The PDK used here is IHP SG13G2 with a modified .lib file: the timing, capacitance and power values were changed, while the .lef, .gds and wire RC files are unchanged. All results below are for the modified .lib, and differ from what the original PDK gives.

### config.mk
export PLATFORM = ihp-sg13g2
export DESIGN_NAME = tdc_result_tx
export DESIGN_NICKNAME = d
export VERILOG_FILES = /design/src/rtl/tdc_result_tx_pkg.sv /design/src/rtl/tdc_result_tx_fifo.sv /design/src/rtl/tdc_result_tx.sv
export SDC_FILE = /design/constraint.sdc
export NUM_CORES = 1
export LEC_CHECK = 0
export BUFFER_PORTS_ARGS = -buffer_cell sg13g2_buf_2
export CAP_MARGIN = 20
export CORE_MARGIN = 20
export CORE_UTILIZATION = 50
export CTS_BUF_LIST = sg13g2_buf_16
export CTS_CLUSTER_DIAMETER = 80
export CTS_CLUSTER_SIZE = 7
export DETAILED_ROUTE_END_ITERATION = 8
export GPL_ROUTABILITY_DRIVEN = 0
export GPL_TIMING_DRIVEN = 0
export LIB_FILES = /design/modified/sg13g2_stdcell_typ_1p20V_25C.lib
export PLACE_DENSITY = 0.73
export SKIP_CTS_REPAIR_TIMING = 1
export SYNTH_ARGS = -nofsm -noshare
export SYNTH_HDL_FRONTEND = slang
export SYNTH_SLANG_ARGS = --single-unit
### constraint.sdc
create_clock -name clk -period 1.5 [get_ports clk]
set_clock_uncertainty 0.05 [all_clocks]
set_input_delay 0 -clock clk [delete_from_list [all_inputs] [get_ports clk]]
set_output_delay 0 -clock clk [all_outputs]
set_load 0.01 [all_outputs]
### src/rtl/tdc_result_tx_pkg.sv
// Shared definitions for the TDC result serial transmitter: frame bit
// constants and the transmitter state encoding.
package tdc_result_tx_pkg;

    // Line level driven during the start and stop bit cells.
    localparam logic START_BIT = 1'b0;
    localparam logic STOP_BIT  = 1'b1;

    // Transmitter states; a frame walks START -> DATA -> PARITY -> STOP.
    typedef enum logic [2:0] {
        ST_IDLE   = 3'd0,
        ST_START  = 3'd1,
        ST_DATA   = 3'd2,
        ST_PARITY = 3'd3,
        ST_STOP   = 3'd4
    } tx_state_e;

endpackage : tdc_result_tx_pkg

### src/rtl/tdc_result_tx_fifo.sv
// Small synchronous FIFO buffering measurement results between capture and
// the serial transmitter. DEPTH must be a power of two so the pointers wrap
// naturally.
//
// Handshake: a push is accepted when the FIFO is not full, or when a pop
// happens on the same edge (the slot being read frees up). A pop is only
// honoured when the FIFO is non-empty. rd_data always shows the head entry.
module sync_fifo #(
    parameter int WIDTH = 7,
    parameter int DEPTH = 4,
    localparam int AW    = (DEPTH > 1) ? $clog2(DEPTH) : 1,
    localparam int LVL_W = $clog2(DEPTH) + 1
) (
    input  logic             clk,
    input  logic             rst,
    input  logic             push,
    input  logic [WIDTH-1:0] wr_data,
    input  logic             pop,
    output logic [WIDTH-1:0] rd_data,
    output logic             full,
    output logic             empty,
    output logic [LVL_W-1:0] level
);

    logic [WIDTH-1:0] mem_q [DEPTH];
    logic [AW-1:0]    wr_ptr_q, wr_ptr_d;
    logic [AW-1:0]    rd_ptr_q, rd_ptr_d;
    logic [LVL_W-1:0] level_q,  level_d;
    logic             wr_en;
    logic             rd_en;

    assign full    = (level_q == LVL_W'(DEPTH));
    assign empty   = (level_q == '0);
    assign level   = level_q;
    assign rd_data = mem_q[rd_ptr_q];

    assign wr_en = push && (!full || pop);
    assign rd_en = pop && !empty;

    // Next pointer and occupancy values; level moves only when exactly one side acts.
    always_comb begin
        wr_ptr_d = wr_ptr_q;
        rd_ptr_d = rd_ptr_q;
        level_d  = level_q;
        if (wr_en) begin
            wr_ptr_d = wr_ptr_q + 1'b1;
        end
        if (rd_en) begin
            rd_ptr_d = rd_ptr_q + 1'b1;
        end
        case ({wr_en, rd_en})
            2'b10:   level_d = level_q + 1'b1;
            2'b01:   level_d = level_q - 1'b1;
            default: level_d = level_q;
        endcase
    end

    // Pointer and level registers; reset empties the buffer.
    always_ff @(posedge clk or posedge rst) begin
        if (rst) begin
            wr_ptr_q <= '0;
            rd_ptr_q <= '0;
            level_q  <= '0;
        end else begin
            wr_ptr_q <= wr_ptr_d;
            rd_ptr_q <= rd_ptr_d;
            level_q  <= level_d;
        end
    end

    // Storage array; contents need no reset because level gates every read.
    always_ff @(posedge clk) begin
        if (wr_en) begin
            mem_q[wr_ptr_q] <= wr_data;
        end
    end

endmodule : sync_fifo

### src/rtl/tdc_result_tx.sv
// TDC result transmitter: captures the pulse counter result on each rising
// edge of ready, buffers it, and sends it on a UART-like line as
// start(0), WIDTH data bits LSB first, even parity, stop(1).
module tdc_result_tx
    import tdc_result_tx_pkg::*;
#(
    parameter int WIDTH        = 7,
    parameter int CLKS_PER_BIT = 4,
    parameter int FIFO_DEPTH   = 4,
    localparam int LVL_W       = $clog2(FIFO_DEPTH) + 1
) (
    input  logic             clk,
    input  logic             rst,
    input  logic             ready,
    input  logic [WIDTH-1:0] count_in,
    input  logic             clr_overflow,
    output logic             tx,
    output logic             busy,
    output logic             overflow,
    output logic [LVL_W-1:0] fifo_level,
    output tx_state_e        state_dbg
);

    localparam int              BIT_W    = ($clog2(WIDTH) > 0) ? $clog2(WIDTH) : 1;
    localparam logic [7:0]      CPB_LAST = 8'(CLKS_PER_BIT - 1);
    localparam logic [BIT_W-1:0] BIT_LAST = BIT_W'(WIDTH - 1);

    tx_state_e        state_q, state_d;
    logic [7:0]       cnt_q,   cnt_d;
    logic [BIT_W-1:0] bit_q,   bit_d;
    logic [WIDTH-1:0] shift_q, shift_d;
    logic             par_q,   par_d;
    logic             tx_q,    tx_d;
    logic             busy_q,  busy_d;
    logic             ready_q;
    logic             overflow_q, overflow_d;

    logic             capture;
    logic             last_cell;
    logic             fifo_pop;
    logic             fifo_full;
    logic             fifo_empty;
    logic [WIDTH-1:0] fifo_rd_data;

    // A capture is the first cycle ready is seen high; ready_q resets high so
    // a ready already asserted at reset release is not mistaken for an edge.
    assign capture   = ready && !ready_q;
    assign last_cell = (cnt_q == CPB_LAST);

    assign tx        = tx_q;
    assign busy      = busy_q;
    assign overflow  = overflow_q;
    assign state_dbg = state_q;

    sync_fifo #(
        .WIDTH (WIDTH),
        .DEPTH (FIFO_DEPTH)
    ) u_fifo (
        .clk     (clk),
        .rst     (rst),
        .push    (capture),
        .wr_data (count_in),
        .pop     (fifo_pop),
        .rd_data (fifo_rd_data),
        .full    (fifo_full),
        .empty   (fifo_empty),
        .level   (fifo_level)
    );

    // Sticky overflow: a dropped capture sets it and beats a coincident clear.
    always_comb begin
        overflow_d = overflow_q;
        if (capture && fifo_full && !fifo_pop) begin
            overflow_d = 1'b1;
        end else if (clr_overflow) begin
            overflow_d = 1'b0;
        end
    end

    // Frame sequencer: bit-cell timing, data shifting and the registered line value.
    always_comb begin
        state_d  = state_q;
        cnt_d    = cnt_q;
        bit_d    = bit_q;
        shift_d  = shift_q;
        par_d    = par_q;
        fifo_pop = 1'b0;
        tx_d     = STOP_BIT;
        busy_d   = 1'b0;

        case (state_q)
            ST_IDLE: begin
                if (!fifo_empty) begin
                    fifo_pop = 1'b1;
                    shift_d  = fifo_rd_data;
                    par_d    = ^fifo_rd_data;
                    cnt_d    = '0;
                    bit_d    = '0;
                    state_d  = ST_START;
                end
            end
            ST_START: begin
                if (last_cell) begin
                    cnt_d   = '0;
                    bit_d   = '0;
                    state_d = ST_DATA;
                end else begin
                    cnt_d = cnt_q + 8'd1;
                end
            end
            ST_DATA: begin
                if (last_cell) begin
                    cnt_d   = '0;
                    shift_d = shift_q >> 1;
                    if (bit_q == BIT_LAST) begin
                        state_d = ST_PARITY;
                    end else begin
                        bit_d = bit_q + 1'b1;
                    end
                end else begin
                    cnt_d = cnt_q + 8'd1;
                end
            end
            ST_PARITY: begin
                if (last_cell) begin
                    cnt_d   = '0;
                    state_d = ST_STOP;
                end else begin
                    cnt_d = cnt_q + 8'd1;
                end
            end
            ST_STOP: begin
                if (last_cell) begin
                    cnt_d   = '0;
                    state_d = ST_IDLE;
                end else begin
                    cnt_d = cnt_q + 8'd1;
                end
            end
            default: begin
                cnt_d   = '0;
                bit_d   = '0;
                state_d = ST_IDLE;
            end
        endcase

        // Line value is derived from the upcoming state so tx leaves a flop
        // aligned with the state it belongs to.
        case (state_d)
            ST_START:  tx_d = START_BIT;
            ST_DATA:   tx_d = shift_d[0];
            ST_PARITY: tx_d = par_d;
            default:   tx_d = STOP_BIT;
        endcase
        busy_d = (state_d != ST_IDLE);
    end

    // State, counters, shifter, line and flag registers.
    always_ff @(posedge clk or posedge rst) begin
        if (rst) begin
            state_q    <= ST_IDLE;
            cnt_q      <= '0;
            bit_q      <= '0;
            shift_q    <= '0;
            par_q      <= 1'b0;
            tx_q       <= STOP_BIT;
            busy_q     <= 1'b0;
            ready_q    <= 1'b1;
            overflow_q <= 1'b0;
        end else begin
            state_q    <= state_d;
            cnt_q      <= cnt_d;
            bit_q      <= bit_d;
            shift_q    <= shift_d;
            par_q      <= par_d;
            tx_q       <= tx_d;
            busy_q     <= busy_d;
            ready_q    <= ready;
            overflow_q <= overflow_d;
        end
    end

endmodule : tdc_result_tx

### ihp-sg13g2_excerpts/config.mk
# From ihp-sg13g2/config.mk (excerpt)
# A value set with ?= is a default, which the design's own settings replace.
export DONT_USE_CELLS += \
sg13g2_lgcp_1 \
sg13g2_sighold \
sg13g2_slgcp_1 \
sg13g2_dfrbp_2
export MIN_ROUTING_LAYER    ?= Metal2
export MAX_ROUTING_LAYER    ?= Metal5
### ihp-sg13g2_excerpts/tech.lef
# From ihp-sg13g2/lef/sg13g2_tech.lef (excerpt)
LAYER Metal2
  TYPE ROUTING ;
  DIRECTION VERTICAL ;
  PITCH 0.48 ;
  WIDTH 0.20 ;
END Metal2
LAYER Metal3
  TYPE ROUTING ;
  DIRECTION HORIZONTAL ;
  PITCH 0.42 ;
  WIDTH 0.20 ;
END Metal3
LAYER Metal4
  TYPE ROUTING ;
  DIRECTION VERTICAL ;
  PITCH 0.48 ;
  WIDTH 0.20 ;
END Metal4
LAYER Metal5
  TYPE ROUTING ;
  DIRECTION HORIZONTAL ;
  PITCH 0.42 ;
  WIDTH 0.20 ;
END Metal5
# From ihp-sg13g2/lef/sg13g2_stdcell.lef (excerpt)
SITE CoreSite
  CLASS CORE ;
  SIZE 0.48 BY 3.78 ;
END CoreSite
### ihp-sg13g2_excerpts/setRC.tcl
# From ihp-sg13g2/setRC.tcl (excerpt)
# kohm/um and pF/um, for estimates until the routed wires are extracted.
set_layer_rc -layer Metal2 -resistance 2.53519E-03 -capacitance 1.69121E-04
set_layer_rc -layer Metal3 -resistance 1.54329E-03 -capacitance 1.82832E-04
set_layer_rc -layer Metal4 -resistance 6.31424E-04 -capacitance 1.66454E-04
set_layer_rc -layer Metal5 -resistance 6.84051E-04 -capacitance 8.57431E-05
set_wire_rc -signal -resistance 2.07259E-03 -capacitance 1.73072E-04
set_wire_rc -clock -resistance 2.48603E-03 -capacitance 1.44812E-04
### ihp-sg13g2_excerpts/modified/cells.lib
/* modified .lib: these are not the original PDK's values */
/* An excerpt, not the whole library; the values are the modified ones that the flow read. Cells:
   for some kinds of gate, the type with the most instances after synthesis (run 1). It also covers
   part of the worst setup path after synthesis (run 1). Delay tables are given for some arcs of
   that path, cut to the rows and columns near its slews and loads. Where several tables fit an
   arc's edges, the slowest sets its delay; tables that set no delay on this path are left out. The
   other tables are samples, cut to their first index points. Everything else is left out. */
/* /design/modified/sg13g2_stdcell_typ_1p20V_25C.lib (modified) */
library (sg13g2_stdcell_typ_1p20V_25C) {
  delay_model : table_lookup;
  capacitive_load_unit (1,pf);
  leakage_power_unit : "1pW";
  time_unit : "1ns";
  voltage_unit : "1V";
  nom_voltage : 1.2;
  power_lut_template (POWER_7x7ds1) {
    variable_1 : input_transition_time;
    variable_2 : total_output_net_capacitance;
  }
  lu_table_template (TIMING_DELAY_7x7ds1) {
    variable_1 : input_net_transition;
    variable_2 : total_output_net_capacitance;
  }
  power_lut_template (passive_POWER_7x1ds1) {
    variable_1 : input_transition_time;
  }
  cell (sg13g2_a21oi_1) {
    area : 9.072;
    cell_leakage_power : 123.635;
    pin (Y) {
      direction : "output";
      function : "!((A1*A2)+B1)";
      max_capacitance : 0.3;
      timing () {
        related_pin : "A1";
        timing_sense : negative_unate;
        timing_type : combinational;
        cell_rise (TIMING_DELAY_7x7ds1) {
          index_1 ("0.0186, 0.0966");
          index_2 ("0.001, 0.0234");
          values ( \
            "0.050663, 0.192999", \
            "0.0784596, 0.228055" \
          );
        }
      }
    }
    pin (A1) {
      direction : "input";
      capacitance : 0.00334545;
    }
    pin (A2) {
      direction : "input";
      capacitance : 0.00338493;
    }
    pin (B1) {
      direction : "input";
      capacitance : 0.0031949;
    }
  }
  cell (sg13g2_and2_1) {
    area : 9.072;
    cell_leakage_power : 194.03;
    pin (X) {
      direction : "output";
      function : "(A*B)";
      max_capacitance : 0.3;
      timing () {
        related_pin : "A";
        timing_sense : positive_unate;
        timing_type : combinational;
        cell_fall (TIMING_DELAY_7x7ds1) {
          index_1 ("0.0966, 0.174");
          index_2 ("0.001, 0.0234");
          values ( \
            "0.113321, 0.185534", \
            "0.139675, 0.213906" \
          );
        }
      }
    }
    pin (A) {
      direction : "input";
      capacitance : 0.00231373;
    }
    pin (B) {
      direction : "input";
      capacitance : 0.00230787;
    }
  }
  cell (sg13g2_buf_2) {
    area : 9.072;
    cell_leakage_power : 288.657;
    pin (X) {
      direction : "output";
      function : "A";
      max_capacitance : 0.6;
      timing () {
        related_pin : "A";
        timing_sense : positive_unate;
        timing_type : combinational;
        cell_rise (TIMING_DELAY_7x7ds1) {
          index_1 ("0.0186, 0.0966");
          index_2 ("0.001, 0.0468");
          values ( \
            "0.0616751, 0.138822", \
            "0.102859, 0.181195" \
          );
        }
        cell_fall (TIMING_DELAY_7x7ds1) {
          index_1 ("0.0186, 0.0966, 0.174");
          index_2 ("0.001, 0.0468, 0.078");
          values ( \
            "0.0671525, 0.134825, 0.173477", \
            "0.107062, 0.176164, 0.214909", \
            "0.1333, 0.204498, 0.243411" \
          );
        }
      }
    }
    pin (A) {
      direction : "input";
      capacitance : 0.00277642;
    }
  }
  cell (sg13g2_dfrbpq_1) {
    area : 48.9888;
    cell_leakage_power : 495.201;
    pin (Q) {
      direction : "output";
      function : "IQ";
      max_capacitance : 0.3;
      timing () {
        related_pin : "CLK";
        timing_sense : non_unate;
        timing_type : rising_edge;
        cell_rise (TIMING_DELAY_7x7ds1) {
          index_1 ("0.0186, 0.0966");
          index_2 ("0.001, 0.0234, 0.039, 0.0648");
          values ( \
            "0.157875, 0.223772, 0.267521, 0.340109", \
            "0.195822, 0.262299, 0.306165, 0.378392" \
          );
        }
      }
    }
    pin (CLK) {
      direction : "input";
      capacitance : 0.00204956;
      internal_power () {
        rise_power (passive_POWER_7x1ds1) {
          index_1 ("0.0186, 0.0966, 0.174");
          values ( \
            "0.0185586, 0.0179096, 0.017954" \
          );
        }
      }
    }
    pin (D) {
      direction : "input";
      capacitance : 0.00105052;
    }
    pin (RESET_B) {
      direction : "input";
      capacitance : 0.00376413;
    }
    ff (IQ,IQN) {
      clear : "RESET_B'";
      clocked_on : "CLK";
      next_state : "D";
    }
  }
  cell (sg13g2_inv_1) {
    area : 5.4432;
    cell_leakage_power : 81.2741;
    pin (Y) {
      direction : "output";
      function : "!(A)";
      max_capacitance : 0.3;
      timing () {
        related_pin : "A";
        timing_sense : negative_unate;
        timing_type : combinational;
        cell_rise (TIMING_DELAY_7x7ds1) {
          index_1 ("0.0186, 0.0966, 0.174");
          index_2 ("0.001, 0.0234");
          values ( \
            "0.0207703, 0.0857459", \
            "0.0402317, 0.128653", \
            "0.0499539, 0.16264" \
          );
        }
      }
    }
    pin (A) {
      direction : "input";
      capacitance : 0.00212191;
    }
  }
  cell (sg13g2_mux2_1) {
    area : 18.144;
    cell_leakage_power : 330.094;
    pin (X) {
      direction : "output";
      function : "(!S*A0)+(S*A1)";
      max_capacitance : 0.3;
      timing () {
        related_pin : "S";
        timing_sense : negative_unate;
        timing_type : combinational;
        when : "(A0 * !A1)";
        cell_fall (TIMING_DELAY_7x7ds1) {
          index_1 ("0.0186, 0.0966");
          index_2 ("0.001, 0.0234");
          values ( \
            "0.145537, 0.214918", \
            "0.180592, 0.249897" \
          );
        }
      }
      internal_power () {
        related_pin : "S";
        rise_power (POWER_7x7ds1) {
          index_1 ("0.0186, 0.0966");
          index_2 ("0.001, 0.0234, 0.039");
          values ( \
            "0.008986, 0.0093628, 0.00939002", \
            "0.00889558, 0.00925326, 0.00931108" \
          );
        }
      }
    }
    pin (A0) {
      direction : "input";
      capacitance : 0.0020298;
    }
    pin (A1) {
      direction : "input";
      capacitance : 0.00210577;
    }
    pin (S) {
      direction : "input";
      capacitance : 0.00368673;
    }
  }
  cell (sg13g2_nand2_1) {
    area : 7.2576;
    cell_leakage_power : 80.4331;
    pin (Y) {
      direction : "output";
      function : "!(A*B)";
      max_capacitance : 0.3;
    }
    pin (A) {
      direction : "input";
      capacitance : 0.00314566;
    }
    pin (B) {
      direction : "input";
      capacitance : 0.00324615;
    }
  }
  cell (sg13g2_nand3_1) {
    area : 9.072;
    pin (Y) {
      direction : "output";
      function : "!(A*B*C)";
      max_capacitance : 0.3;
      timing () {
        related_pin : "B";
        timing_sense : negative_unate;
        timing_type : combinational;
        cell_fall (TIMING_DELAY_7x7ds1) {
          index_1 ("0.0186, 0.0966, 0.174");
          index_2 ("0.001, 0.0234");
          values ( \
            "0.0607789, 0.215053", \
            "0.090403, 0.254294", \
            "0.109938, 0.290257" \
          );
        }
      }
    }
    pin (A) {
      direction : "input";
      capacitance : 0.00313895;
    }
    pin (B) {
      direction : "input";
      capacitance : 0.00328034;
    }
    pin (C) {
      direction : "input";
      capacitance : 0.0032473;
    }
  }
  cell (sg13g2_nor2_1) {
    area : 7.2576;
    cell_leakage_power : 116.922;
    pin (Y) {
      direction : "output";
      function : "!(A+B)";
      max_capacitance : 0.3;
      timing () {
        related_pin : "A";
        timing_sense : negative_unate;
        timing_type : combinational;
        cell_rise (TIMING_DELAY_7x7ds1) {
          index_1 ("0.0186, 0.0966");
          index_2 ("0.001, 0.0234");
          values ( \
            "0.0570491, 0.235167", \
            "0.0892304, 0.277494" \
          );
        }
      }
    }
    pin (A) {
      direction : "input";
      capacitance : 0.00322312;
    }
    pin (B) {
      direction : "input";
      capacitance : 0.0030942;
    }
  }
  cell (sg13g2_o21ai_1) {
    area : 9.072;
    cell_leakage_power : 245.682;
    pin (Y) {
      direction : "output";
      function : "!((A1+A2)*B1)";
      max_capacitance : 0.3;
      timing () {
        related_pin : "A1";
        timing_sense : negative_unate;
        timing_type : combinational;
        cell_rise (TIMING_DELAY_7x7ds1) {
          index_1 ("0.0186, 0.0966, 0.174");
          index_2 ("0.001, 0.0234");
          values ( \
            "0.116973, 0.391347", \
            "0.16686, 0.448056", \
            "0.199297, 0.496589" \
          );
        }
      }
    }
    pin (A1) {
      direction : "input";
      capacitance : 0.00367499;
    }
    pin (A2) {
      direction : "input";
      capacitance : 0.00364125;
    }
    pin (B1) {
      direction : "input";
      capacitance : 0.0034985;
    }
  }
  cell (sg13g2_or3_1) {
    area : 12.7008;
    cell_leakage_power : 245.065;
    pin (X) {
      direction : "output";
      function : "(A+B+C)";
      max_capacitance : 0.3;
      timing () {
        related_pin : "A";
        timing_sense : positive_unate;
        timing_type : combinational;
        cell_rise (TIMING_DELAY_7x7ds1) {
          index_1 ("0.0966, 0.174");
          index_2 ("0.001, 0.0234");
          values ( \
            "0.166598, 0.274094", \
            "0.210518, 0.319738" \
          );
        }
      }
    }
    pin (A) {
      direction : "input";
      capacitance : 0.00223104;
    }
    pin (B) {
      direction : "input";
      capacitance : 0.00217376;
    }
    pin (C) {
      direction : "input";
      capacitance : 0.00206665;
    }
  }
  cell (sg13g2_tiehi) {
    area : 7.2576;
    cell_leakage_power : 112.648;
    pin (L_HI) {
      direction : "output";
      function : "1";
    }
  }
  cell (sg13g2_xor2_1) {
    area : 14.5152;
    cell_leakage_power : 260.592;
    pin (X) {
      direction : "output";
      function : "(A^B)";
      max_capacitance : 0.3;
      timing () {
        related_pin : "A";
        timing_sense : non_unate;
        timing_type : combinational;
        cell_rise (TIMING_DELAY_7x7ds1) {
          index_1 ("0.0186, 0.0966, 0.174");
          index_2 ("0.001, 0.0234, 0.039");
          values ( \
            "0.0569644, 0.184947, 0.272602", \
            "0.0847194, 0.217054, 0.304994", \
            "0.101704, 0.244081, 0.332758" \
          );
        }
      }
      internal_power () {
        related_pin : "B";
        rise_power (POWER_7x7ds1) {
          index_1 ("0.0186, 0.0966, 0.174");
          index_2 ("0.001, 0.0234");
          values ( \
            "0.00987066, 0.00928905", \
            "0.00890266, 0.00882555", \
            "0.00868646, 0.00871588" \
          );
        }
      }
    }
    pin (A) {
      direction : "input";
      capacitance : 0.00442386;
    }
    pin (B) {
      direction : "input";
      capacitance : 0.00395442;
    }
  }
}
The following results are with the modified .lib, not the original.
=== Yosys cells after proc, flatten, opt, wreduce, memory -nomap -nowiden ===
Memories as Yosys holds them, arrays and structs flattened.
Cells that the tools add are included.

* Div/mod/pow operators: 0
* $mul: 0
* Add/subtract/negate cells: 6
* Bitwise gates (word level): 1
* Eq/ne operators: 16
* Order comparisons: 0
* Shift-type cells: 0
* Reduce and logical (&&, ||, !) cells: 21
* Mux-type cells: 28

{| class="wikitable"
|+ Operator list
! kind !! number
|-
| 2-to-1 mux 3 bit || 10
|-
| 2-to-1 mux 8 bit || 2
|-
| case mux 8 bit (2 select lines) || 1
|-
| case mux 3 bit (5 select lines) || 1
|-
| 2-to-1 mux 7 bit || 2
|-
| case mux 7 bit (2 select lines) || 1
|-
| == test 3 x 2 -> 1 bit, second input constant || 4
|-
| case mux 3 bit (4 select lines) || 1
|-
| == test 3 bit, second input constant || 3
|-
| adder 8 x 1 -> 8 bit, second input constant || 1
|-
| == test 8 x 2 -> 1 bit, second input constant || 1
|-
| 2-to-1 mux 1 bit || 8
|-
| != test 2 bit, second input constant || 4
|-
| parity 7 bit || 1
|-
| adder 3 x 1 -> 3 bit, second input constant || 2
|-
| == test 3 x 1 -> 1 bit, second input constant || 2
|-
| zero test 3 bit || 2
|-
| case mux 3 bit (2 select lines) || 1
|-
| nonzero test 2 bit || 3
|-
| logical AND 1 bit || 5
|-
| AND reduction 5 bit || 1
|-
| adder 2 x 1 -> 2 bit, second input constant || 2
|-
| zero test 1 bit || 4
|-
| OR reduction 4 bit || 1
|-
| other kinds (9) || 9
|}

* Bits in writable memories: 28
* Memories: 1
* Register bits after elaboration: 33
* Bits in latches: 0
* Output and inout port bits: 9
* Bits of input ports: 11
* Memory bits (read-only): 0

{| class="wikitable"
|+ Memory list
! name !! words !! width !! read ports !! clocked after Yosys merged registers in !! write ports !! RTL line !! text
|-
| u_fifo.mem_q || 4 || 7 || 1 || 0 || 1 || tdc_result_tx_fifo.sv:25 || <nowiki>logic [WIDTH-1:0] mem_q [DEPTH];</nowiki>
|}

=== Logic depth before layout (Yosys ltp) ===
Gate-level depths: netlist (run 1).

* Depth after elaboration: 7
* Depth in mapped cells: 8
* Gate-level depth less buffers: 5

=== By module ===
A second synthesis (run 1) with hierarchy kept.

* Cell total of the unflattened synthesis: 275
* Area total of the unflattened synthesis: 5,535.5 µm²

{| class="wikitable"
|+ By module, submodules not included
! module !! cells an instance !! area each (µm²) !! instances
|-
| sync_fifo || 118 || 3,026.4 || 1
|-
| tdc_result_tx || 157 || 2,509.1 || 1
|}

=== Worst setup path after synthesis (run 1) ===
No wires, ideal clock.

* Path type: register to register
* From: register state_q[1], in the netlist state_dbg[1]
* To: memory u_fifo.mem_q[1][0]
* Period minus slack after synthesis: 1,452 ps
* Setup slack: 48 ps
* Stages on the path, launching flop included: 9
* Arrival: 1,279 ps
* Cell sequence: dfrbpq_1 > or3_1 > buf_4 > nand3_1 > and2_1 > buf_2 > nand3b_1 > buf_2 > mux2_1

* Word-level cells in the longest chain between the ends: 6

{| class="wikitable"
|+ Ends and longest elaborated chain
! what !! RTL line !! text
|-
| start: declaration || tdc_result_tx.sv:28 || <nowiki>tx_state_e state_q, state_d;</nowiki>
|-
| start signal: assignment || tdc_result_tx.sv:171 || <nowiki>state_q <= state_d;</nowiki>
|-
| zero test 3 bit || tdc_result_tx.sv:91 || <nowiki>case (state_q)</nowiki>
|-
| 2-to-1 mux 1 bit || tdc_result_tx.sv:91 ||
|-
| logical OR 1 bit || tdc_result_tx_fifo.sv:37 || <nowiki>assign wr_en = push && (!full || pop);</nowiki>
|-
| logical AND 1 bit || tdc_result_tx_fifo.sv:37 ||
|-
| 2-to-1 mux 1 bit || tdc_result_tx_fifo.sv:73 || <nowiki>if (wr_en) begin</nowiki>
|-
| 2-to-1 mux 1 bit (not written as such) || tdc_result_tx_fifo.sv:74 || <nowiki>mem_q[wr_ptr_q] <= wr_data;</nowiki>
|-
| end: declaration || tdc_result_tx_fifo.sv:25 ||
|}

No other way between the ends.

=== Worst setup path after layout (run 1) ===
* From: register state_q[0], in the netlist state_dbg[0]
* To: memory u_fifo.mem_q[1][6]

The elaborated chain is that of the path after synthesis.

=== Cells and area after synthesis (run 1), for the excerpt's cell types ===
{| class="wikitable"
|+ Cells by type
! cell !! number !! area of all instances (µm²)
|-
| dfrbpq_1 || 61 || 2,988.3
|-
| mux2_1 || 31 || 562.5
|-
| nand2_1 || 23 || 166.9
|-
| o21ai_1 || 15 || 136.1
|-
| xor2_1 || 12 || 174.2
|-
| nor2_1 || 12 || 87.1
|-
| a21oi_1 || 9 || 81.6
|-
| nand3_1 || 9 || 81.6
|-
| inv_1 || 7 || 38.1
|-
| buf_2 || 6 || 54.4
|-
| and2_1 || 4 || 36.3
|-
| or3_1 || 3 || 38.1
|-
| tiehi || 1 || 7.3
|-
| types not in the excerpt (19) || 57 || 861.7
|-
| total || 250 || 5,314.2
|}

=== Slew, load and delay along the worst setup path after synthesis (run 1) ===
No wires, ideal clock.

* Path type: register to register
* Launch clock arrival: 0.0000 ns

{| class="wikitable"
|+ Arcs
! cell !! timing arc !! edges !! input slew (ns) !! output load (pF) !! arc delay (ns)
|-
| dfrbpq_1 || CLK -> Q || rise -> rise || 0.0000 || 0.0336 || 0.2433
|-
| or3_1 || A -> X || rise -> rise || 0.1456 || 0.0041 || 0.2094
|-
| buf_4 || A -> X || rise -> rise || 0.0520 || 0.0310 || 0.1247
|-
| nand3_1 || B -> Y || rise -> fall || 0.0535 || 0.0090 || 0.1306
|-
| and2_1 || A -> X || fall -> fall || 0.1240 || 0.0027 || 0.1283
|-
| buf_2 || A -> X || fall -> fall || 0.0295 || 0.0176 || 0.0973
|-
| nand3b_1 || B -> Y || fall -> rise || 0.0440 || 0.0028 || 0.0500
|-
| buf_2 || A -> X || rise -> rise || 0.0449 || 0.0292 || 0.1234
|-
| mux2_1 || S -> X || rise -> fall || 0.0775 || 0.0011 || 0.1722
|}

* Arrival: 1.2791 ns
* Data required time: 1.3270 ns
* Setup slack: 0.0479 ns

The following results are with the modified .lib, not the original.
==> summary.md, run 1 <==
| Metric | Value |
|---|---|
| Routed vias | `2100` |
| Area grow syn2layout | `33.8%` |
| Slack of the critical path | `-0.121 ns` |
| Die footprint | `20500 sq um` |
| Comb power frac | `approximately 23%` |
| Clock group share of total power | `30.0%` |
| Final period util | `108%` |
| CP cell instances | `buf_8 > or3_1 > buf_8 > nand3_1 > and2_1 > buf_8 > nand3b_1 > buf_8 > mux2_1` |
| Core Footprint | `10100 sq um` |
| PwrDens | `1700 nW/um^2` |
| Finished Cell Area | `approximately 7100 sq um` |
| CP max stage cell | `or3_1` |
| # rows | `26` |
| Slew of the pin with the lowest slew margin | `0.276 ns` |
| Gate count of the mapped netlist | `250` |
| Avg Inst Size Synth | `21.3 sq um` |
| Max Cap Viol | `0` |
| Layout cell share with drive strength beyond 1 | `22.6%` |
| Post-route minimum period | `about 1.6 ns` |
| Status | `complete, but fails checks` |
| RSZ-0062 raised after global routing | `yes` |
| Sequential area share after synthesis | `56.2%` |
| Grt total ovfl | `0` |
| Starting Density | `52.6%` |
| Switch share | `14.8%` |
| NetSw | `1.79 mW` |
| CTS sink cnt | `61` |
| Worst setup SP type | `register` |
| Clk slew on worst S/H paths | `0.02 ns` |
| Pint | `10.3 mW` |
| CP required | `1.57 ns` |
| Slew margin rel. | `89.0%` |
| Vias/cell | `5.87` |
| Yosys warning total | `1` |
| Post-Layout Cell Count | `358` |
| Pre-CTS setup slack | `-0.276 ns` |
| First-pass iteration count of the detailed router | `4` |
| Placement Cell Area | `5760 sq um` |
| WS Path Type | `register to register` |
| Sequential power share | `47.2%` |
| Inst Count DP | `~310` |
| Nets | `368` |
| Finish-stage setup viols | `32` |
| I/O pins | `20` |
| Initial DRC Count | `119` |
| First-pass GRT wire length | `12800 um` |
| Arrival @ worst endpoint | `1.69 ns` |
| Max-fanout violation count | `1` |
| Wire length per cell | `about 24 um` |
| Crit-path max cell delay | `0.28 ns` |
| Largest net degree at the start of global routing | `17` |
| Routed WL | `around 8600 um` |
| CP Max Fanout | `8` |
| Vias in the first global route | `2059` |
| Worst min-delay path class | `primary input to asynchronous set/reset pin` |
| Root buf cell | `buf_16` |
| Antenna Cells | `0` |
| # Taps | `0` |
| Residual DRC count | `0` |
| Tot GR Track Use | `5.79%` |
| CP top delay family | `simple AND/OR/NAND/NOR gates` |
| Pleak | `436 nW` |
| Cell mode on critical path | `buf_8` |
| Total CTS buffers | `17` |
| I/O Buffers | `19` |
| CTS tree | `done` |
| Worst setup EP type | `register` |
| Synth Cell Area | `5310 sq um` |
| Synth cell types | `32` |
| Fmax | `617 MHz` |
| Dpl hpwl | `5580 um` |
| Max-slew violations | `0` |
| Initial antenna violation count | `0` |
| Clock tree buffer depth | `2` |
| Worst Path Buf+Inv | `4` |
| Yosys reg bits | `61` |
| Hold Violations, Final | `0` |
| Post-DRT Antenna Nets | `0` |
| WHS | `0.106 ns` |
| Tot Pwr | `12.1 mW` |
| Die height | `~140 um` |
| Die X | `143 um` |
| Worst skew pair latency | `0.24 ns` |
| H-Tree Depth | `4` |
| Failing checks | `max-fanout violations, negative setup slack` |
| VDD IR-drop max | `26.2 mV` |
## stage by stage
step / TNS [ns] / utilization (%)
floorplan: 0 / -
global placement: -4.93 / 56.3
detailed placement: -8.30 / 57.1
CTS: -9.26 / 64.9
global route: -6.76 / 70.4
finish: -2.60 / 70.4
## kinds of logic after synthesis
| group | synth area share, % |
|---|---|
| xor gates and xnor gates | 5.46 |
| other | 0.137 |
| muxes | 15.6 |
| AOI/OAI and AO/OA | 5.63 |
| buffers and inverters | 2.70 |
| and+or+nand+nor | 14.2 |
| DFF | 56.2 |
## routing by layer
metal / wire length (um) / GRT usage [%] / share of wire [%]
Metal5: 0 / 0 / 0
Metal4: 201 / 0 / 2.3
Metal2: 5120 / 15.6 / 60
Metal3: 3280 / 8.42 / 38
## worst min-delay path, stage by stage
cell	delay, ns
buf_2	0.06
inv_1	0.03
buf_1	0.16
## power by group through the flow
stage	Clock, mW	Combinational, mW	Sequential (mW)
after floorplan	0	1.65	5.61
after global placement	0	2.03	5.68
after detailed placement	0	2.14	5.68
after CTS	3.65	2.16	5.66
after global routing	3.72	2.97	5.76
final	3.62	2.76	5.70
## cell usage after synthesis
cell | instances | area, sq um
and4_1 | 1 | 14.5
nor4_2 | 2 | 43.5
nand3b_1 | 4 | 50.8
and3_1 | 3 | 38.1
nor4_1 | 1 | 10.9
dfrbpq_1 | 61 | 2990
or3_1 | 3 | 38.1
nor2_2 | 1 | 10.9
nor3_1 | 2 | 18.1
nor3_2 | 2 | 32.7
a21o_1 | 1 | 12.7
nand2_1 | 23 | 167
and2_1 | 4 | 36.3
nand3_1 | 9 | 81.6
a21oi_1 | 9 | 81.6
nor2b_1 | 2 | 18.1
buf_4 | 1 | 14.5
nand2b_1 | 5 | 45.4
inv_1 | 7 | 38.1
o21ai_1 | 15 | 136
or2_1 | 1 | 9.07
xor2_1 | 12 | 174
nor2_1 | 12 | 87.1
mux4_1 | 7 | 267
nand4_1 | 5 | 54.4
buf_1 | 5 | 36.3
a22oi_1 | 5 | 54.2
a221oi_1 | 1 | 14.5
tiehi | 1 | 7.26
buf_2 | 6 | 54.4
xnor2_1 | 8 | 116
mux2_1 | 31 | 562
## state kept, by name, summed over array words and instances (netlist names)
| signal | count |
|---|---|
| bit_q | 3 |
| busy | 1 |
| cnt_q | 8 |
| overflow | 1 |
| par_q | 1 |
| ready_q | 1 |
| shift_q | 7 |
| state_dbg | 3 |
| tx | 1 |
| u_fifo.level | 3 |
| u_fifo.mem_q | 28 |
| u_fifo.rd_ptr_q | 2 |
| u_fifo.wr_ptr_q | 2 |
## cell type report
class | instances | area (sq um)
clock inverters | 3 | 16.3
repair buffers | 61 | 679
plain buffers | 12 | 187
flip-flops and latches | 61 | 3000
multi-input cells | 169 | 2210
fillers | 402 | 2980
clock buffers | 17 | 771
inverters | 7 | 38.1
tie cells | 28 | 203
## final timing paths
path	startpoint	endpoint	slack [ns]	depth (start not counted)
setup / recovery	state_dbg[0]	u_fifo.mem_q[1][6]	-0.12	9
hold / removal	rst	state_dbg[1]	0.11	3
setup reg to reg	state_dbg[0]	u_fifo.mem_q[1][6]	-0.12	9
hold reg to reg	u_fifo.level[2]	u_fifo.level[2]	0.25	1
max in group asynchronous	rst	shift_q[4]	0.72	5
min in group clk	ready	ready_q	0.24	3
## cells in the final DEF, fill, tap and decap left out, drive strengths merged
cell type,count
a21o,1
a21oi,9
a221oi,1
a22oi,5
and2,4
and3,3
and4,1
buf,81
dfrbpq,61
dlygate4sd3,9
inv,10
mux2,31
mux4,7
nand2,23
nand2b,5
nand3,9
nand3b,4
nand4,5
nor2,13
nor2b,2
nor3,4
nor4,3
o21ai,15
or2,1
or3,3
tiehi,28
xnor2,8
xor2,12
Power figures use the tool's default switching activity.
==> inputs of run 2 (changes only) <==
CORE_ASPECT_RATIO = 1.25   (was default)
The following results are with the modified .lib, not the original.
==> summary.md, run 2 (same netlist as run 1, synthesis figures left out) <==
| Metric | Value |
|---|---|
| Core Footprint | `10100 sq um` |
| Final period util | `107%` |
| Largest net degree at the start of global routing | `17` |
| Metal4 routed WL | `around 180 um` |
| First-pass iteration count of the detailed router | `4` |
| Total CTS buffers | `17` |
| CP max stage cell | `or3_1` |
| Die footprint | `20500 sq um` |
| Vias in the first global route | `1971` |
| # rows | `29` |
| CP cell instances | `buf_8 > or3_1 > buf_8 > nand3_1 > and2_1 > buf_8 > nand3b_1 > buf_8 > mux2_1` |
| CP endpoint | `u_fifo.mem_q[1][5]` |
| WL Metal2 | `about 5200 um` |
| Tot GR Track Use | `5.84%` |
| Antenna Cells | `0` |
| Residual DRC count | `0` |
| Commonest non-fill, non-tap cell in the layout | `dfrbpq_1` |
| Max-fanout violation count | `1` |
| CTS tree | `done` |
| PwrDens | `1700 nW/um^2` |
| Layout cell share with drive strength beyond 1 | `21.0%` |
| Finish-stage setup viols | `33` |
| Slew margin rel. | `approximately 90%` |
| Routed vias | `2116` |
| Regs by FF count | `u_fifo.mem_q (28), cnt_q (8), shift_q (7)` |
| Nets | `approximately 370` |
| Failing checks | `max-fanout violations, negative setup slack` |
| Slew of the pin with the lowest slew margin | `0.243 ns` |
| Worst min-delay path class | `primary input to asynchronous set/reset pin` |
| WS Path Type | `register to register` |
| H-Tree Depth | `4` |
| Crit-path max cell delay | `about 0.27 ns` |
| Die X | `132 um` |
| Hold Violations, Final | `0` |
| Sequential power share | `between 40% and 50%` |
| Worst r2r path cells | `9` |
| RSZ-0062 raised after global routing | `yes` |
| Filler cells | `430` |
| CTS sink cnt | `61` |
| VDD IR-drop max | `10.1 mV` |
| Worst skew pair latency | `0.24 ns` |
| Max-slew violations | `0` |
| Clock group share of total power | `30.1%` |
| Wire length per cell | `23.8 um` |
| Switch share | `15.0%` |
| Cell mode on critical path | `buf_8` |
| CP required | `1.56 ns` |
| Most used cells in the layout excluding fill and tap cells | `dfrbpq_1 (53), mux2_1 (31), buf_1 (29)` |
| Beginning of the worst register-to-register path | `state_dbg[0]` |
| Max Used Layer | `Metal4` |
| Clk slew on worst S/H paths | `roughly 0.020 ns` |
| Worst setup SP type | `register` |
| NetSw | `1.81 mW` |
| Dpl hpwl | `5840 um` |
| Worst setup EP type | `register` |
| Starting Density | `52.9%` |
| Initial DRC Count | `122` |
| # Taps | `0` |
| Slack of the critical path | `-0.111 ns` |
| Max FFs per register | `28` |
| Fmax | `around 620 MHz` |
| Critical path origin | `state_dbg[0]` |
| Initial antenna violation count | `0` |
| R2r endpoint | `u_fifo.mem_q[1][5]` |
| Setup tns final | `-2.44 ns` |
| Die height | `155 um` |
| Finished Cell Area | `7100 sq um` |
| Comb power frac | `22.8%` |
| Routed WL | `around 8600 um` |
| Clock tree buffer depth | `2` |
| Area grow syn2layout | `33.7%` |
| R2R setup slack | `-0.11 ns` |
| Root buf cell | `buf_16` |
| Metal3 Routed Length | `3240 um` |
| First-pass GRT wire length | `~13000 um` |
| I/O Buffers | `19` |
| CP Max Fanout | `8` |
| Reg with most FFs | `u_fifo.mem_q` |
| I/O pins | `20` |
| Max Cap Viol | `0` |
| Placement Cell Area | `approximately 5800 sq um` |
| WHS | `0.109 ns` |
| Vias/cell | `5.85` |
| Grt total ovfl | `0` |
| Pleak | `421 nW` |
| Pint | `approximately 10 mW` |
| Arrival @ worst endpoint | `1.68 ns` |
| Post-DRT Antenna Nets | `0` |
| Post-route minimum period | `1.61 ns` |
| Status | `complete, but fails checks` |
## run 2: changes by cell type in the layout (fill, tap and decap cells not counted), sizes merged
cell  previous run  this run
buf             81        85
## run 2: layout make-up
| class | instances | area (sq um) | share of cell area [%] |
|---|---|---|---|
| Clock inverter | 3 | 16.3 | 0.230 |
| Clock buffer | 17 | 771 | 10.9 |
| Tie cell | 28 | 203 | 2.86 |
| Timing Repair Buffer | 65 | 677 | 9.53 |
| Buffer | 12 | 187 | 2.63 |
| Multi-Input combinational cell | 169 | 2210 | 31.1 |
| Sequential cell | 61 | 3000 | 42.3 |
| Inverter | 7 | 38.1 | 0.536 |
## run 2: power by group through the flow
stage	sequential [mW]	clock, mW	combinational (mW)
final	5.69	3.63	2.75
after global routing	5.74	3.73	2.92
after CTS	5.66	3.66	2.16
after detailed placement	5.69	0	2.15
after global placement	5.69	0	2.02
after floorplan	5.61	0	1.65
## run 2: layer usage
| layer | vias to the layer above | GRT usage (%) |
|---|---|---|
| Metal1 | 1135 | - |
| Metal2 | 954 | 16.3 |
| Metal3 | 27 | 8.18 |
| Metal4 | 0 | 0 |
| Metal5 | - | 0 |
## run 2: metrics by stage
stage               std cells  power, mW  worst slack (ns)  util [%]
finish                    362       12.1            -0.111      70.7
global route              362       12.4            -0.182      70.7
CTS                       327       11.5            -0.339      65.2
detailed placement        307       7.84            -0.323      57.3
global placement          296       7.71            -0.203      56.5
floorplan                 277       7.27            0.0479         -
## run 2: how the worst min path moves through the flow
stage,cells past startpoint,from,endpoint,slack [ns]
after global routing,3,rst,tx,0.12
after global placement,2,ready,ready_q,0.08
after floorplan,1,ready,ready_q,0.0003
final,3,rst,state_dbg[2],0.11
after detailed placement,2,ready,ready_q,0.08
after CTS,2,ready,ready_q,-0.17
## run 2: critical path, delay by kind of cell, from the launching register on
family        cells  cell delay [ns]
simple gates      4             0.64
flops             1             0.19
mux               1             0.14
buf+inv           4             0.45
==> inputs of run 3 (changes only) <==
CORE_MARGIN = 22   (was 20)
CORE_UTILIZATION = 44   (was 50)
PLACE_DENSITY = default   (was 0.73)
clock period = 1.6 ns   (was 1.5 ns; I/O delays follow)
The following results are with the modified .lib, not the original.
==> summary.md, run 3 (same netlist as run 1, synthesis figures left out) <==
| Metric | Value |
|---|---|
| Status | `complete, but fails checks` |
| Failing checks | `negative hold slack, max-fanout violations` |
| H-Tree Depth | `4` |
| Post-DRT Antenna Nets | `0` |
| Worst skew pair latency | `0.24 ns` |
| Nets | `362` |
| CTS tree | `done` |
| Max Used Layer | `Metal4` |
| CP required | `1.67 ns` |
| Routed vias | `2069` |
| Die footprint | `about 24000 sq um` |
| Starting Density | `44.9%` |
| Worst min-delay path class | `primary input to register` |
| Post-Layout Cell Count | `352` |
| Arrival @ worst endpoint | `around 1.6 ns` |
| Dpl hpwl | `roughly 5700 um` |
| Vias in the first global route | `about 2100` |
| WHS | `-0.0703 ns` |
| Wire length per cell | `23.5 um` |
| CTS sink cnt | `61` |
| Hold Violations, Final | `4` |
| VDD IR-drop max | `14.6 mV` |
| Layout cell share with drive strength beyond 1 | `18.5%` |
| Slew of the pin with the lowest slew margin | `0.289 ns` |
| WHS Endpoint | `u_fifo.mem_q[0][3]` |
| WS Path Type | `register to register` |
| Root buf cell | `buf_16` |
| I/O Buffers | `19` |
| Initial antenna violation count | `0` |
| Tot GR Track Use | `4.89%` |
| Metal3 Routed Length | `around 3400 um` |
| Filler cells | `602` |
| WL Metal2 | `4720 um` |
| Final period util | `a little over nine tenths` |
| First-pass iteration count of the detailed router | `4` |
| Most used cells in the layout excluding fill and tap cells | `dfrbpq_1 (58), mux2_1 (31), tiehi (28)` |
| Die height | `167 um` |
| Finish-stage setup viols | `0` |
| Commonest non-fill, non-tap cell in the layout | `dfrbpq_1` |
| Regs by FF count | `u_fifo.mem_q (28), cnt_q (8), shift_q (7)` |
| Grt total ovfl | `0` |
| Area of the multi-input gates | `2200 sq um` |
| Core Footprint | `around 12000 sq um` |
| CP Max Fanout | `7` |
| Max FFs per register | `28` |
| Tot Pwr | `11.0 mW` |
| R2R setup slack | `0.03 ns` |
| Fmax | `about 640 MHz` |
| R2r endpoint | `u_fifo.mem_q[0][5]` |
| # rows | `32` |
| Die X | `roughly 140 um` |
| Initial DRC Count | `115` |
| Beginning of the worst register-to-register path | `state_dbg[0]` |
| First-pass GRT wire length | `12700 um` |
| Worst r2r path cells | `9` |
| Routed WL | `around 8300 um` |
| Worst setup EP type | `register` |
| Post-route minimum period | `1.57 ns` |
| I/O pins | `20` |
| Max-fanout violation count | `1` |
| Worst setup SP type | `register` |
| Total CTS buffers | `17` |
| RSZ-0062 raised after global routing | `yes` |
| Clock tree buffer depth | `2` |
| Reg with most FFs | `u_fifo.mem_q` |
| Sequential cell area | `2990 sq um` |
| Metal4 routed WL | `147 um` |
| Max Cap Viol | `0` |
| Max-slew violations | `0` |
| Worst Hold Depth | `2` |
| Vias/cell | `between 5 and 6` |
| Largest net degree at the start of global routing | `17` |
| Residual DRC count | `0` |
| Clk slew on worst S/H paths | `approximately 0.02 ns` |
| Inst Count DP | `307` |
| Area grow syn2layout | `30.4%` |
| Slew margin rel. | `roughly nine tenths` |
| Antenna Cells | `0` |
| Hold Crit Start | `count_in[3]` |
| Pleak | `648 nW` |
| # Taps | `0` |
| PwrDens | `1600 nW/um^2` |
[run 3: worst max-delay path, cell delays in order, from the launching register on]
cell	delay, ns
dfrbpq_2	0.19
buf_8	0.09
or3_1	0.26
buf_8	0.12
nand3_1	0.08
buf_1	0.11
nand2_2	0.07
nor3_2	0.18
buf_8	0.14
mux2_1	0.16
[run 3: final cells by class]
type / count / share of cell area [%]
clock inverters: 3 / 0.236
clock buffers: 17 / 11.1
repair buffers: 56 / 8.22
inverters: 7 / 0.550
multi-input cells: 169 / 31.7
plain buffers: 11 / 1.99
tie cells: 28 / 2.93
flip-flops and latches: 61 / 43.2
[run 3: worst max-delay path by stage]
stage                 start                  to  slack [ns]
3_3_place_gp   state_dbg[0]  u_fifo.mem_q[0][3]       -0.14
6_report       state_dbg[0]  u_fifo.mem_q[0][5]        0.03
4_1_cts        state_dbg[0]  u_fifo.mem_q[0][5]       -0.24
3_5_place_dp   state_dbg[0]  u_fifo.mem_q[0][2]       -0.21
2_1_floorplan  state_dbg[1]  u_fifo.mem_q[1][0]        0.15
5_1_grt        state_dbg[0]  u_fifo.mem_q[0][3]       -0.04
[run 3: stage by stage]
step	worst slack, ns	util (%)	hold slack (ns)	area [sq um]	setup TNS [ns]
global placement	-0.143	48.0	0.0806	5680	-1.78
finish	0.0279	58.5	-0.0703	6930	0
CTS	-0.235	55.3	-0.170	6550	-5.16
detailed placement	-0.214	48.7	0.0842	5760	-4.46
global route	-0.0364	58.5	-0.0713	6930	-0.249
floorplan	0.148	-	0.000252	5510	0
[run 3: power breakdown]
part           switching (mW)  internal, mW  total [mW]
registers               0.266          5.04        5.31
logic                   0.838          1.48        2.32
clock network           0.529          2.89        3.42
total                    1.63          9.42        11.0
[run 3: layer usage]
metal / vias up / global-route usage, %
Metal3: 28 / 7.36
Metal1: 1114 / -
Metal4: 0 / 0
Metal2: 927 / 12.8
Metal5: - / 0
